===== src/rtl/alu_arbiter_pkg.sv =====
// alu_arbiter_pkg: command encodings, status bit indices and requester count shared by the ALU arbiter slice
package alu_arbiter_pkg;
    localparam logic [3:0] EXE_MOV = 4'b0001;
    localparam logic [3:0] EXE_MVN = 4'b1001;
    localparam logic [3:0] EXE_ADD = 4'b0010;
    localparam logic [3:0] EXE_ADC = 4'b0011;
    localparam logic [3:0] EXE_SUB = 4'b0100;
    localparam logic [3:0] EXE_SBC = 4'b0101;
    localparam logic [3:0] EXE_AND = 4'b0110;
    localparam logic [3:0] EXE_ORR = 4'b0111;
    localparam logic [3:0] EXE_EOR = 4'b1000;
    localparam int SR_N = 3;
    localparam int SR_Z = 2;
    localparam int SR_C = 1;
    localparam int SR_V = 0;
    localparam int NREQ = 2;
endpackage


===== src/rtl/alu_arbiter_alu.sv =====
// alu_arbiter_alu: 32-bit ALU with {N,Z,C,V} flags; subtraction is a + ~b + carry so C means no-borrow
module alu_arbiter_alu
    import alu_arbiter_pkg::*;
(
    input  logic [3:0]  cmd,
    input  logic [31:0] val1,
    input  logic [31:0] val2,
    input  logic        cin,
    output logic [31:0] res,
    output logic [3:0]  status
);
    logic        arith;
    logic        ci;
    logic [31:0] b;
    logic [32:0] sum;
    always_comb begin
        arith  = cmd inside {EXE_ADD, EXE_ADC, EXE_SUB, EXE_SBC};
        b      = (cmd == EXE_SUB || cmd == EXE_SBC) ? ~val2 : val2;
        ci     = cmd == EXE_SUB ? 1'b1 : (cmd == EXE_ADC || cmd == EXE_SBC) ? cin : 1'b0;
        sum    = {1'b0, val1} + {1'b0, b} + {32'd0, ci};
        res    = arith ? sum[31:0] :
                 cmd == EXE_MOV ? val2 :
                 cmd == EXE_MVN ? ~val2 :
                 cmd == EXE_AND ? val1 & val2 :
                 cmd == EXE_ORR ? val1 | val2 :
                 cmd == EXE_EOR ? val1 ^ val2 : 32'd0;
        status = {res[31], res == 32'd0, arith & sum[32],
                  arith & (val1[31] == b[31]) & (res[31] != val1[31])};
    end
endmodule


===== src/rtl/alu_arbiter.sv =====
// alu_arbiter: round-robin sharing of one ALU between two requesters with registered responses and status register
module alu_arbiter
    import alu_arbiter_pkg::*;
(
    input  logic        clk,
    input  logic        rst,
    input  logic        r0_req_valid,
    output logic        r0_req_ready,
    input  logic [3:0]  r0_exe_cmd,
    input  logic [31:0] r0_val1,
    input  logic [31:0] r0_val2,
    input  logic        r0_s,
    output logic        r0_rsp_valid,
    input  logic        r0_rsp_ready,
    output logic [31:0] r0_rsp_res,
    output logic [3:0]  r0_rsp_status,
    input  logic        r1_req_valid,
    output logic        r1_req_ready,
    input  logic [3:0]  r1_exe_cmd,
    input  logic [31:0] r1_val1,
    input  logic [31:0] r1_val2,
    input  logic        r1_s,
    output logic        r1_rsp_valid,
    input  logic        r1_rsp_ready,
    output logic [31:0] r1_rsp_res,
    output logic [3:0]  r1_rsp_status,
    output logic [3:0]  sr
);
    logic        last;
    logic        e0, e1, g0, g1;
    logic [3:0]  cmd, alu_status;
    logic [31:0] a, b, alu_res;
    assign e0 = r0_req_valid & (~r0_rsp_valid | r0_rsp_ready);
    assign e1 = r1_req_valid & (~r1_rsp_valid | r1_rsp_ready);
    // last == 1 means requester 1 was served most recently, so a tie goes to 0
    assign g0 = ~rst & e0 & (~e1 | last);
    assign g1 = ~rst & e1 & (~e0 | ~last);
    assign r0_req_ready = g0;
    assign r1_req_ready = g1;
    assign cmd = g1 ? r1_exe_cmd : r0_exe_cmd;
    assign a   = g1 ? r1_val1 : r0_val1;
    assign b   = g1 ? r1_val2 : r0_val2;
    alu_arbiter_alu u_alu (
        .cmd    (cmd),
        .val1   (a),
        .val2   (b),
        .cin    (sr[SR_C]),
        .res    (alu_res),
        .status (alu_status)
    );
    always_ff @(posedge clk) begin
        if (rst) begin
            last          <= 1'b1;
            sr            <= 4'd0;
            r0_rsp_valid  <= 1'b0;
            r0_rsp_res    <= 32'd0;
            r0_rsp_status <= 4'd0;
            r1_rsp_valid  <= 1'b0;
            r1_rsp_res    <= 32'd0;
            r1_rsp_status <= 4'd0;
        end else begin
            if (g0 | g1) last <= g1;
            if ((g0 & r0_s) | (g1 & r1_s)) sr <= alu_status;
            if (g0) begin
                r0_rsp_valid  <= 1'b1;
                r0_rsp_res    <= alu_res;
                r0_rsp_status <= alu_status;
            end else if (r0_rsp_ready) begin
                r0_rsp_valid  <= 1'b0;
            end
            if (g1) begin
                r1_rsp_valid  <= 1'b1;
                r1_rsp_res    <= alu_res;
                r1_rsp_status <= alu_status;
            end else if (r1_rsp_ready) begin
                r1_rsp_valid  <= 1'b0;
            end
        end
    end
endmodule


===== config.mk =====
export PLATFORM = ihp-sg13g2
export DESIGN_NAME = alu_arbiter
export DESIGN_NICKNAME = d
export VERILOG_FILES = /design/src/rtl/alu_arbiter_pkg.sv /design/src/rtl/alu_arbiter_alu.sv /design/src/rtl/alu_arbiter.sv
export SDC_FILE = /design/constraint.sdc
export NUM_CORES = 1
export LEC_CHECK = 0
export BUFFER_PORTS_ARGS = -buffer_cell sg13g2_buf_2
export CORE_ASPECT_RATIO = 0.9
export CORE_MARGIN = 20
export CORE_UTILIZATION = 60
export DETAILED_ROUTE_END_ITERATION = 8
export PLACE_DENSITY = 0.85
export SLEW_MARGIN = 25
export SYNTH_ARGS = -nofsm -noshare
export SYNTH_HDL_FRONTEND = slang
export SYNTH_SLANG_ARGS = --single-unit

===== constraint.sdc =====
create_clock -name clk -period 7.3 [get_ports clk]
set_input_delay 0.365 -clock clk [delete_from_list [all_inputs] [get_ports clk]]
set_output_delay 0.365 -clock clk [all_outputs]
set_load 0.05 [all_outputs]

==> results of run 1 <==
[worst max-delay path, stage by stage (launching register included)]
cell and delay (ps):
dfrbpq_1 200, nand2b_2 80, nand2_2 50, nand4_1 830, inv_16 70, buf_1 210, buf_1 210, buf_1 180
buf_1 180, buf_1 190, buf_1 230, buf_1 230, mux2_1 270, a21oi_1 140, nand2_1 80, a21oi_1 190
nand3_1 130, a22oi_1 150, nand2_2 90, xnor2_1 110, a221oi_1 230, and4_1 200, nand4_1 160, nor4_2 180
nand4_1 260, or4_1 250, a21oi_2 60
[logic make-up (layout without fill, tap and decap cells)]
logic type	Yosys count	count (layout)
muxes	94	94
AOI/OAI and AO/OA	493	493
xor gates and xnor gates	80	80
and+or+nand+nor	789	789
buffers and inverters	350	490
other	1	77
DFF	77	77
[sequential cells by signal (all words and copies together), names as in the netlist]
signal	flops
r0_rsp_valid	1
r1_rsp_valid	1
last	1
r1_rsp_res	32
r0_rsp_status	3
r1_rsp_status	3
sr	4
r0_rsp_res	32
[path summary, 6_finish.rpt]
| path | start | to | slack [ps] | cells after the start |
|---|---|---|---|---|
| worst max-delay path | r0_rsp_valid$_SDFFE_PP0P_ | r0_rsp_status[2]$_SDFFE_PP0P_ | 1970 | 26 |
| worst min-delay path | r1_rsp_res[24]$_SDFFE_PP0P_ | r1_rsp_res[24]$_SDFFE_PP0P_ | 290 | 2 |
| worst max register to register | r0_rsp_valid$_SDFFE_PP0P_ | r0_rsp_status[2]$_SDFFE_PP0P_ | 1970 | 26 |
| worst min register to register | r1_rsp_res[24]$_SDFFE_PP0P_ | r1_rsp_res[24]$_SDFFE_PP0P_ | 290 | 2 |
[layout make-up]
cell class	count	share of cell area (%)
clock buffers	17	3.14
clock inverters	3	0.0685
inverters	84	2.06
flip-flops and latches	77	15.8
multi-input cells	1456	63.1
repair buffers	386	13.4
tie cells	77	2.34
[power by group]
part | internal (mW) | total, mW | switching, mW
clock network | 0.329 | 0.470 | 0.140
logic | 0.238 | 0.678 | 0.439
registers | 0.618 | 0.633 | 0.0146
[per-layer routing]
| metal | vias to the layer above | track usage, % | wire length, microns |
|---|---|---|---|
| Metal1 | 6903 | - | - |
| Metal5 | - | 0.135 | 333 |
| Metal2 | 6765 | 38.1 | 29000 |
| Metal3 | 1160 | 21.9 | 26000 |
| Metal4 | 27 | 1.76 | 7500 |
[layout by cell type, fill, tap and decap left out, drive strengths merged]
master / n
a21o: 31
a21oi: 141
a221oi: 52
a22oi: 59
and2: 52
and3: 14
and4: 14
buf: 403
dfrbpq: 77
inv: 87
mux2: 89
mux4: 5
nand2: 173
nand2b: 46
nand3: 61
nand3b: 11
nand4: 37
nor2: 190
nor2b: 24
nor3: 73
nor4: 38
o21ai: 210
or2: 32
or3: 15
or4: 9
tiehi: 77
xnor2: 62
xor2: 18
==> reports/qor.csv, run 1 <==
stage,metric,value,unit
placement,cell count after placement,2080,
floorplanning,tap cells,0,
global_routing,global route overflow,0,
cts,insertion delay to the later sink of the worst-skew pair,290,ps
cts,H-tree levels,4,
placement,dpl cell area,23100,sq um
detailed_routing,Avg WL per Cell,29.9,microns
setup_path,CP Capture Type,flip-flop,
timing,Slew HR,58.9,%
power,P per Cell Area,74.7,nW/um^2
cts,"Setup Fix Bufs, Post-CTS",0,
floorplanning,core area,35900,sq um
logic_synthesis,Compound-Gate Fraction of Synth Area,22.5,%
cts,Root Buffer,buf_8,
floorplanning,I/O pin count,224,
detailed_routing,Avg Vias per Cell,7.07,
global_routing,initial antenna violation count,0,
setup_path,Worst Setup Start Kind,flip-flop,
finish,Layout area overhead,7.51,%
floorplanning,Cell Rows,47,
finish,Layout Nets,2243,
global_routing,number of global-route vias before repair,13700,
detailed_routing,final WL,62.8,mm
finish,Fillers,1953,
logic_synthesis,#FFs+latches synth,77,
detailed_routing,Iter 0 DRT Violations,1283,
finish,"Design Area, Final",23800,sq um
logic_synthesis,post-synthesis simple-gate area fraction,31.9,%
placement,DPL Wire Length,52.3,mm
logic_synthesis,synth top area cells,"dfrbpq_1 (17%), o21ai_1 (8.6%), mux2_1 (7.2%), nor2_1 (6.2%), nand2_1 (5.6%)",
logic_synthesis,"count leader, synth",o21ai_1,
logic_synthesis,mapped cell area,22200,sq um
logic_synthesis,Avg Inst Size Synth,11.8,sq um
setup_path,Crit Path Category,reg -> reg,
logic_synthesis,mux cell area share after synthesis,8.15,%
setup_path,CP required,7460,ps
cts,post-CTS sizing,0,
finish,area of the multi-input gates,15000,sq um
hold_path,Hold WC Path Type,reg -> reg,
logic_synthesis,unique cell type count in the Yosys netlist,41,
cts,clk slew on worst S/H paths,30,ps
power,VDD IR max,1.44,mV
logic_synthesis,largest family of logic cells by synthesized area,simple AND/OR/NAND/NOR gates,
global_routing,global-route wire length before repair,95.0,mm
cts,CTS tree,done,
setup_path,CP Max Fanout,8,
timing,Post-Route Hold Slack,293,ps
cts,# hold bufs at CTS,0,
finish,final core occ,66.4,%
timing,"Slew Viols, Final",0,
logic_synthesis,Synth Warn #,1,
logic_synthesis,share of the synthesized area in the top cell type,17.0,%
logic_synthesis,Main synth FF type,dfrbpq_1,
timing,fmax,0.188,GHz
timing,skew final,8.28,ps
cts,clk sink count,77,
placement,pre-CTS WS,1810,ps
timing,setup_tns,0,ps
setup_path,"Arr. time, crit path",5490,ps
timing,final period utilization,73.0,%
logic_synthesis,register area share after synthesis,17.0,%
logic_synthesis,post-synthesis instance total,1884,
power,Power Total,1.78,mW
logic_synthesis,Synth area leader,dfrbpq_1,
timing,max-fanout violation count,1,
timing,RSZ-0062 raised after global routing,no,
finish,layout cell share with drive strength beyond 1,12.9,%
detailed_routing,Pre-antenna DRT Iters,5,
status,status,finished with violations,
global_routing,Tot GR Track Use,15.0,%
floorplanning,Initial Util,61.8,%
floorplanning,DIE AREA,54000,sq um
finish,Inserted Diodes,0,
floorplanning,die height,222,microns
logic_synthesis,post-synthesis xor/xnor area fraction,5.24,%
timing,PnR worst setup slack,1970,ps
timing,final setup fails,0,
cts,CTS Buffer Depth,2,
detailed_routing,DRC,0,
placement,final RePlAce weighted congestion,0.603,
power,LEAKAGE,871,nW
detailed_routing,DR vias,14900,
timing,fin crit period,5330,ps
placement,Port Buffers,223,
finish,Register Area,3770,sq um
logic_synthesis,Post-synth top cells,"o21ai_1 (210), nor2_1 (190), nand2_1 (171)",
cts,Num CTS Buffers,17,
floorplanning,DIE WIDTH,243,microns
detailed_routing,"antenna viol nets, final",0,
timing,Fin. Hold Viols,0,
timing,worst-margin pin slew,1030,ps
global_routing,pin count of the biggest net entering global routing,17,
finish,post-route non-filler standard cell count,2100,
run,MaxCap Viol Count,0,
status,failing checks,max-fanout violations,
Power figures use the tool's default switching activity.
==> run 2: changes to the inputs <==
CORE_UTILIZATION = 55   (was 60)
PLACE_DENSITY = 0.82   (was 0.85)
clock period = 4.6 ns   (was 7.3 ns; I/O delays follow)
==> run 2 against run 1 <==
  * The flow still finishes with violations (max-fanout violations)
  * Clock power grew 59%
  * Count of clock-buffer cells in the layout is the same
  * Setup slack lost 1400 ps
  * Clock skew shrank 1.6 ps
  * First-iteration DRC count grew 15%
  * Non-clock buffer count grew 4
  * Sequential power grew 58%
  * Routed wire length shrank 0.95%
  * Hold slack lost 110 ps
  * Largest cell class unchanged
==> reports/qor.csv, run 2 (synthesis results as in run 1) <==
stage,metric,value,unit
timing,final period utilization,88.3,%
global_routing,initial antenna violation count,0,
timing,max-fanout violation count,1,
power,LEAKAGE,1050,nW
timing,setup_tns,0,ps
placement,Port Buffers,223,
detailed_routing,DR vias,14600,
floorplanning,die height,230,microns
detailed_routing,routed wl Metal3,26.3,mm
timing,"Slew Viols, Final",0,
cts,clk sink count,77,
global_routing,pin count of the biggest net entering global routing,17,
setup_path,Worst Setup Start Kind,primary input,
status,failing checks,max-fanout violations,
status,status,finished with violations,
detailed_routing,DRC,0,
timing,fmax,0.246,GHz
timing,PnR worst setup slack,540,ps
floorplanning,Initial Util,56.7,%
placement,DPL Wire Length,52.2,mm
setup_path,CP Max Fanout,8,
timing,final setup fails,0,
placement,dpl cell area,23100,sq um
detailed_routing,Pre-antenna DRT Iters,5,
cts,CTS Buffer Depth,2,
timing,RSZ-0062 raised after global routing,no,
setup_path,CP Capture Type,flip-flop,
global_routing,global route overflow,0,
finish,layout cell share with drive strength beyond 1,13.0,%
cts,Root Buffer,buf_8,
setup_path,cell chain of the critical path,buf_2 > nor2b_1 > buf_1 > buf_1 > buf_1 > a21oi_1 > nor4_1 > and2_1 > a221oi_1 > o21ai_1 > a221oi_1 > o21ai_1 > a21oi_1 > xnor2_1 > a221oi_1 > and4_1 > nand4_1 > nor4_2 > nand4_1 > or4_1 > a21oi_2,
cts,CTS tree,done,
global_routing,number of global-route vias before repair,13500,
setup_path,Crit path buffers/inverters,4,
power,P per Cell Area,118,nW/um^2
cts,"Setup Fix Bufs, Post-CTS",0,
timing,Fin. Hold Viols,0,
detailed_routing,Avg Vias per Cell,6.94,
detailed_routing,"antenna viol nets, final",0,
cts,Num CTS Buffers,17,
detailed_routing,Iter 0 DRT Violations,1473,
global_routing,global-route wire length before repair,93.7,mm
detailed_routing,Avg WL per Cell,29.5,microns
floorplanning,I/O pin count,224,
floorplanning,tap cells,0,
finish,Fillers,2275,
cts,post-CTS sizing,0,
power,VDD IR max,4.37,mV
setup_path,slowest cell on the critical path,nor2b_1,
global_routing,Tot GR Track Use,13.6,%
finish,"commonest non-fill, non-tap cell in the layout",buf_2,
detailed_routing,final WL,62.2,mm
finish,Layout Nets,2247,
power,Power Total,2.83,mW
run,MaxCap Viol Count,0,
setup_path,worst stage delay on the critical path,330,ps
placement,cell count after placement,2084,
cts,H-tree levels,4,
cts,# hold bufs at CTS,0,
detailed_routing,DR WL Metal4,6.31,mm
hold_path,Hold WC Path Type,in -> reg,
floorplanning,Cell Rows,49,
setup_path,Crit Path Category,in -> reg,
cts,insertion delay to the later sink of the worst-skew pair,290,ps
finish,final core occ,61.0,%
finish,largest registers,"r0_rsp_res x32, r1_rsp_res x32, sr x4",
finish,Layout area overhead,7.66,%
cts,clk slew on worst S/H paths,30,ps
timing,fin crit period,4060,ps
setup_path,"Arr. time, crit path",4220,ps
timing,Post-Route Hold Slack,183,ps
setup_path,Crit path max-delay family,simple AND/OR/NAND/NOR gates,
finish,"Design Area, Final",23900,sq um
finish,Inserted Diodes,0,
timing,Slew HR,79.0,%
timing,worst-margin pin slew,527,ps
detailed_routing,Metal2 wire length,29.5,mm
finish,post-route non-filler standard cell count,2104,
floorplanning,DIE AREA,58000,sq um
floorplanning,DIE WIDTH,252,microns
placement,final RePlAce weighted congestion,0.561,
placement,pre-CTS WS,401,ps
finish,most frequent cells in the layout,"buf_2 (225), o21ai_1 (210), nor2_1 (190)",
floorplanning,core area,39100,sq um
setup_path,CP required,4760,ps
timing,skew final,6.72,ps
run 2: cell count changes in the layout (fill, tap and decap cells not counted), sizes merged:
cell,before,now
buf,403,407
run 2: worst paths after layout:
check,from,end,slack [ps],cells after the start
setup / recovery,r0_exe_cmd[2],r0_rsp_status[2]$_SDFFE_PP0P_,540,21
hold / removal,r0_rsp_ready,r0_rsp_valid$_SDFFE_PP0P_,180,3
setup reg to reg,r0_rsp_valid$_SDFFE_PP0P_,r0_rsp_status[2]$_SDFFE_PP0P_,560,21
hold reg to reg,r1_rsp_res[30]$_SDFFE_PP0P_,r1_rsp_res[30]$_SDFFE_PP0P_,290,2
run 2: worst min-delay path, delay by kind of cell:
family | cells | cell delay, ps
AND/OR/NAND/NOR | 1 | 100
buffers and inverters | 1 | 50
AO/OA/AOI/OAI | 1 | 60
run 2: per-layer routing:
layer | GRT usage [%] | share of wire (%) | vias to the layer above
Metal1 | - | - | 6909
Metal2 | 33.9 | 47 | 6719
Metal3 | 20.8 | 42 | 964
Metal4 | 1.03 | 10 | 15
Metal5 | 0 | 0.15 | -
run 2: power breakdown:
group | switching [mW] | internal (mW)
clock | 0.226 | 0.522
sequential | 0.0213 | 0.981
combinational | 0.696 | 0.378
total | 0.944 | 1.88
run 2: layout make-up:
type,instances,area [sq um],area share [%]
clock buffers,17,749,3.14
inverters,84,492,2.06
multi-input cells,1456,15000,63.0
tie cells,77,559,2.34
clock inverters,3,16.3,0.0684
repair buffers,390,3240,13.6
flip-flops and latches,77,3770,15.8
==> run 3: changes to the inputs <==
CORE_ASPECT_RATIO = 1.4   (was 0.9)
==> run 3 against run 2 <==
  * The flow still finishes with violations (max-fanout violations)
  * Routed wire length down 3.1%
  * Register-to-register slack got worse by 90 ps
  * Core utilization shrank 0.91 points
  * Clock power down 2%
  * Critical path depth is the same
  * Sequential share of layout area about the same
  * Setup slack worse by 67 ps
  * Largest cell class unchanged
==> reports/qor.csv, run 3 (synthesis results as in run 1) <==
stage,metric,value,unit
finish,Inserted Diodes,0,
run,MaxCap Viol Count,0,
cts,# hold bufs at CTS,0,
timing,final setup fails,0,
setup_path,Worst Setup Start Kind,flip-flop,
global_routing,Tot GR Track Use,13.3,%
placement,final RePlAce weighted congestion,0.615,
cts,Num CTS Buffers,17,
placement,Port Buffers,223,
timing,RSZ-0062 raised after global routing,no,
finish,Layout area overhead,7.65,%
setup_path,Crit path buffers/inverters,4,
detailed_routing,"antenna viol nets, final",0,
setup_path,CP required,4760,ps
power,LEAKAGE,1100,nW
timing,skew final,8.29,ps
cts,insertion delay to the later sink of the worst-skew pair,290,ps
setup_path,CP Max Fanout,8,
power,P per Cell Area,118,nW/um^2
cts,clk sink count,77,
cts,H-tree levels,4,
detailed_routing,DR vias,14600,
detailed_routing,Metal2 wire length,28.6,mm
floorplanning,core area,39700,sq um
floorplanning,Cell Rows,62,
finish,"commonest non-fill, non-tap cell in the layout",buf_2,
placement,DPL Wire Length,51.0,mm
cts,"Setup Fix Bufs, Post-CTS",0,
timing,Post-Route Hold Slack,180,ps
cts,clk slew on worst S/H paths,30,ps
power,Power Total,2.81,mW
global_routing,number of global-route vias before repair,13400,
floorplanning,die height,278,microns
setup_path,Crit path max-delay family,simple AND/OR/NAND/NOR gates,
detailed_routing,final WL,60.3,mm
global_routing,global-route wire length before repair,91.5,mm
detailed_routing,Iter 0 DRT Violations,1104,
floorplanning,DIE AREA,58200,sq um
detailed_routing,Avg WL per Cell,28.7,microns
timing,PnR worst setup slack,473,ps
floorplanning,tap cells,0,
status,failing checks,max-fanout violations,
setup_path,cell chain of the critical path,and2_1 > nand2_2 > nand4_1 > buf_4 > inv_16 > buf_1 > buf_1 > a21o_1 > nand4_1 > o21ai_1 > nor3_2 > nand3b_1 > nor4_2 > nand4_1 > nor4_2 > and4_1 > nand4_1 > nor4_2 > nand4_1 > or4_1 > a21oi_2,
finish,layout cell share with drive strength beyond 1,13.2,%
status,status,finished with violations,
timing,Fin. Hold Viols,0,
floorplanning,Initial Util,55.8,%
setup_path,Worst path most repeated cell,nand4_1,
setup_path,slowest cell on the critical path,o21ai_1,
detailed_routing,Pre-antenna DRT Iters,5,
setup_path,CP Capture Type,flip-flop,
floorplanning,I/O pin count,224,
setup_path,Crit Path Category,reg -> reg,
timing,"Slew Viols, Final",0,
floorplanning,DIE WIDTH,210,microns
finish,largest registers,"r0_rsp_res x32, r1_rsp_res x32, sr x4",
detailed_routing,Avg Vias per Cell,6.93,
detailed_routing,DRC,0,
cts,post-CTS sizing,0,
timing,fmax,0.242,GHz
timing,worst-margin pin slew,474,ps
cts,Root Buffer,buf_8,
setup_path,worst stage delay on the critical path,400,ps
timing,fin crit period,4130,ps
cts,CTS tree,done,
timing,max-fanout violation count,1,
global_routing,initial antenna violation count,0,
detailed_routing,routed wl Metal3,26.3,mm
finish,Layout Nets,2245,
finish,most frequent cells in the layout,"buf_2 (228), o21ai_1 (210), nor2_1 (190)",
global_routing,global route overflow,0,
timing,Slew HR,81.1,%
detailed_routing,DR WL Metal4,5.30,mm
placement,pre-CTS WS,384,ps
cts,CTS Buffer Depth,2,
hold_path,Hold WC Path Type,in -> reg,
timing,final period utilization,89.7,%
timing,setup_tns,0,ps
setup_path,"Arr. time, crit path",4290,ps
power,VDD IR max,1.62,mV
global_routing,pin count of the biggest net entering global routing,17,
run 3: changes by cell type in the layout (fill, tap and decap cells not counted), sizes merged:
cell / change
buf: -2
run 3: path summary, 6_finish.rpt:
kind                                             startpoint                     endpoint  slack, ps  cells after the start
worst min register to register  r1_rsp_res[14]$_SDFFE_PP0P_  r1_rsp_res[14]$_SDFFE_PP0P_        290                      2
worst max register to register            last$_SDFFE_PP1P_           sr[2]$_SDFFE_PP0P_        470                     21
worst min-delay path                           r0_rsp_ready    r0_rsp_valid$_SDFFE_PP0P_        180                      3
worst max-delay path                      last$_SDFFE_PP1P_           sr[2]$_SDFFE_PP0P_        470                     21
run 3: power breakdown:
group | total [mW] | switching, mW | internal (mW)
Combinational | 1.07 | 0.690 | 0.378
Sequential | 1.01 | 0.0243 | 0.982
Clock | 0.737 | 0.215 | 0.521
Total | 2.81 | 0.929 | 1.88
run 3: cell type report:
cell class	instances	area, sq um
tie	77	559
fill	2292	15800
inverter	84	492
sequential	77	3770
timing repair buffer	388	3240
clock inverter	3	16.3
clock buffer	17	749
multi-input combinational	1456	15000
run 3: routing by layer:
metal	share of wire [%]	up-vias	track usage (%)
Metal5	0.11	-	0
Metal4	8.8	17	0.782
Metal3	44	850	20.5
Metal2	48	6794	33.6
Metal1	-	6905	-
run 3: tightest hold or removal path, cell delays in order:
cell and delay, ps:
buf_2 50, nand2b_2 90, a21oi_1 60
run 3: stage by stage:
step                utilization [%]  cells  instance area [sq um]
floorplan                         -   1960                  22700
global placement               58.2   2082                  23100
detailed placement             58.2   2082                  23100
CTS                            60.1   2102                  23900
global route                   60.1   2102                  23900
finish                         60.1   2102                  23900
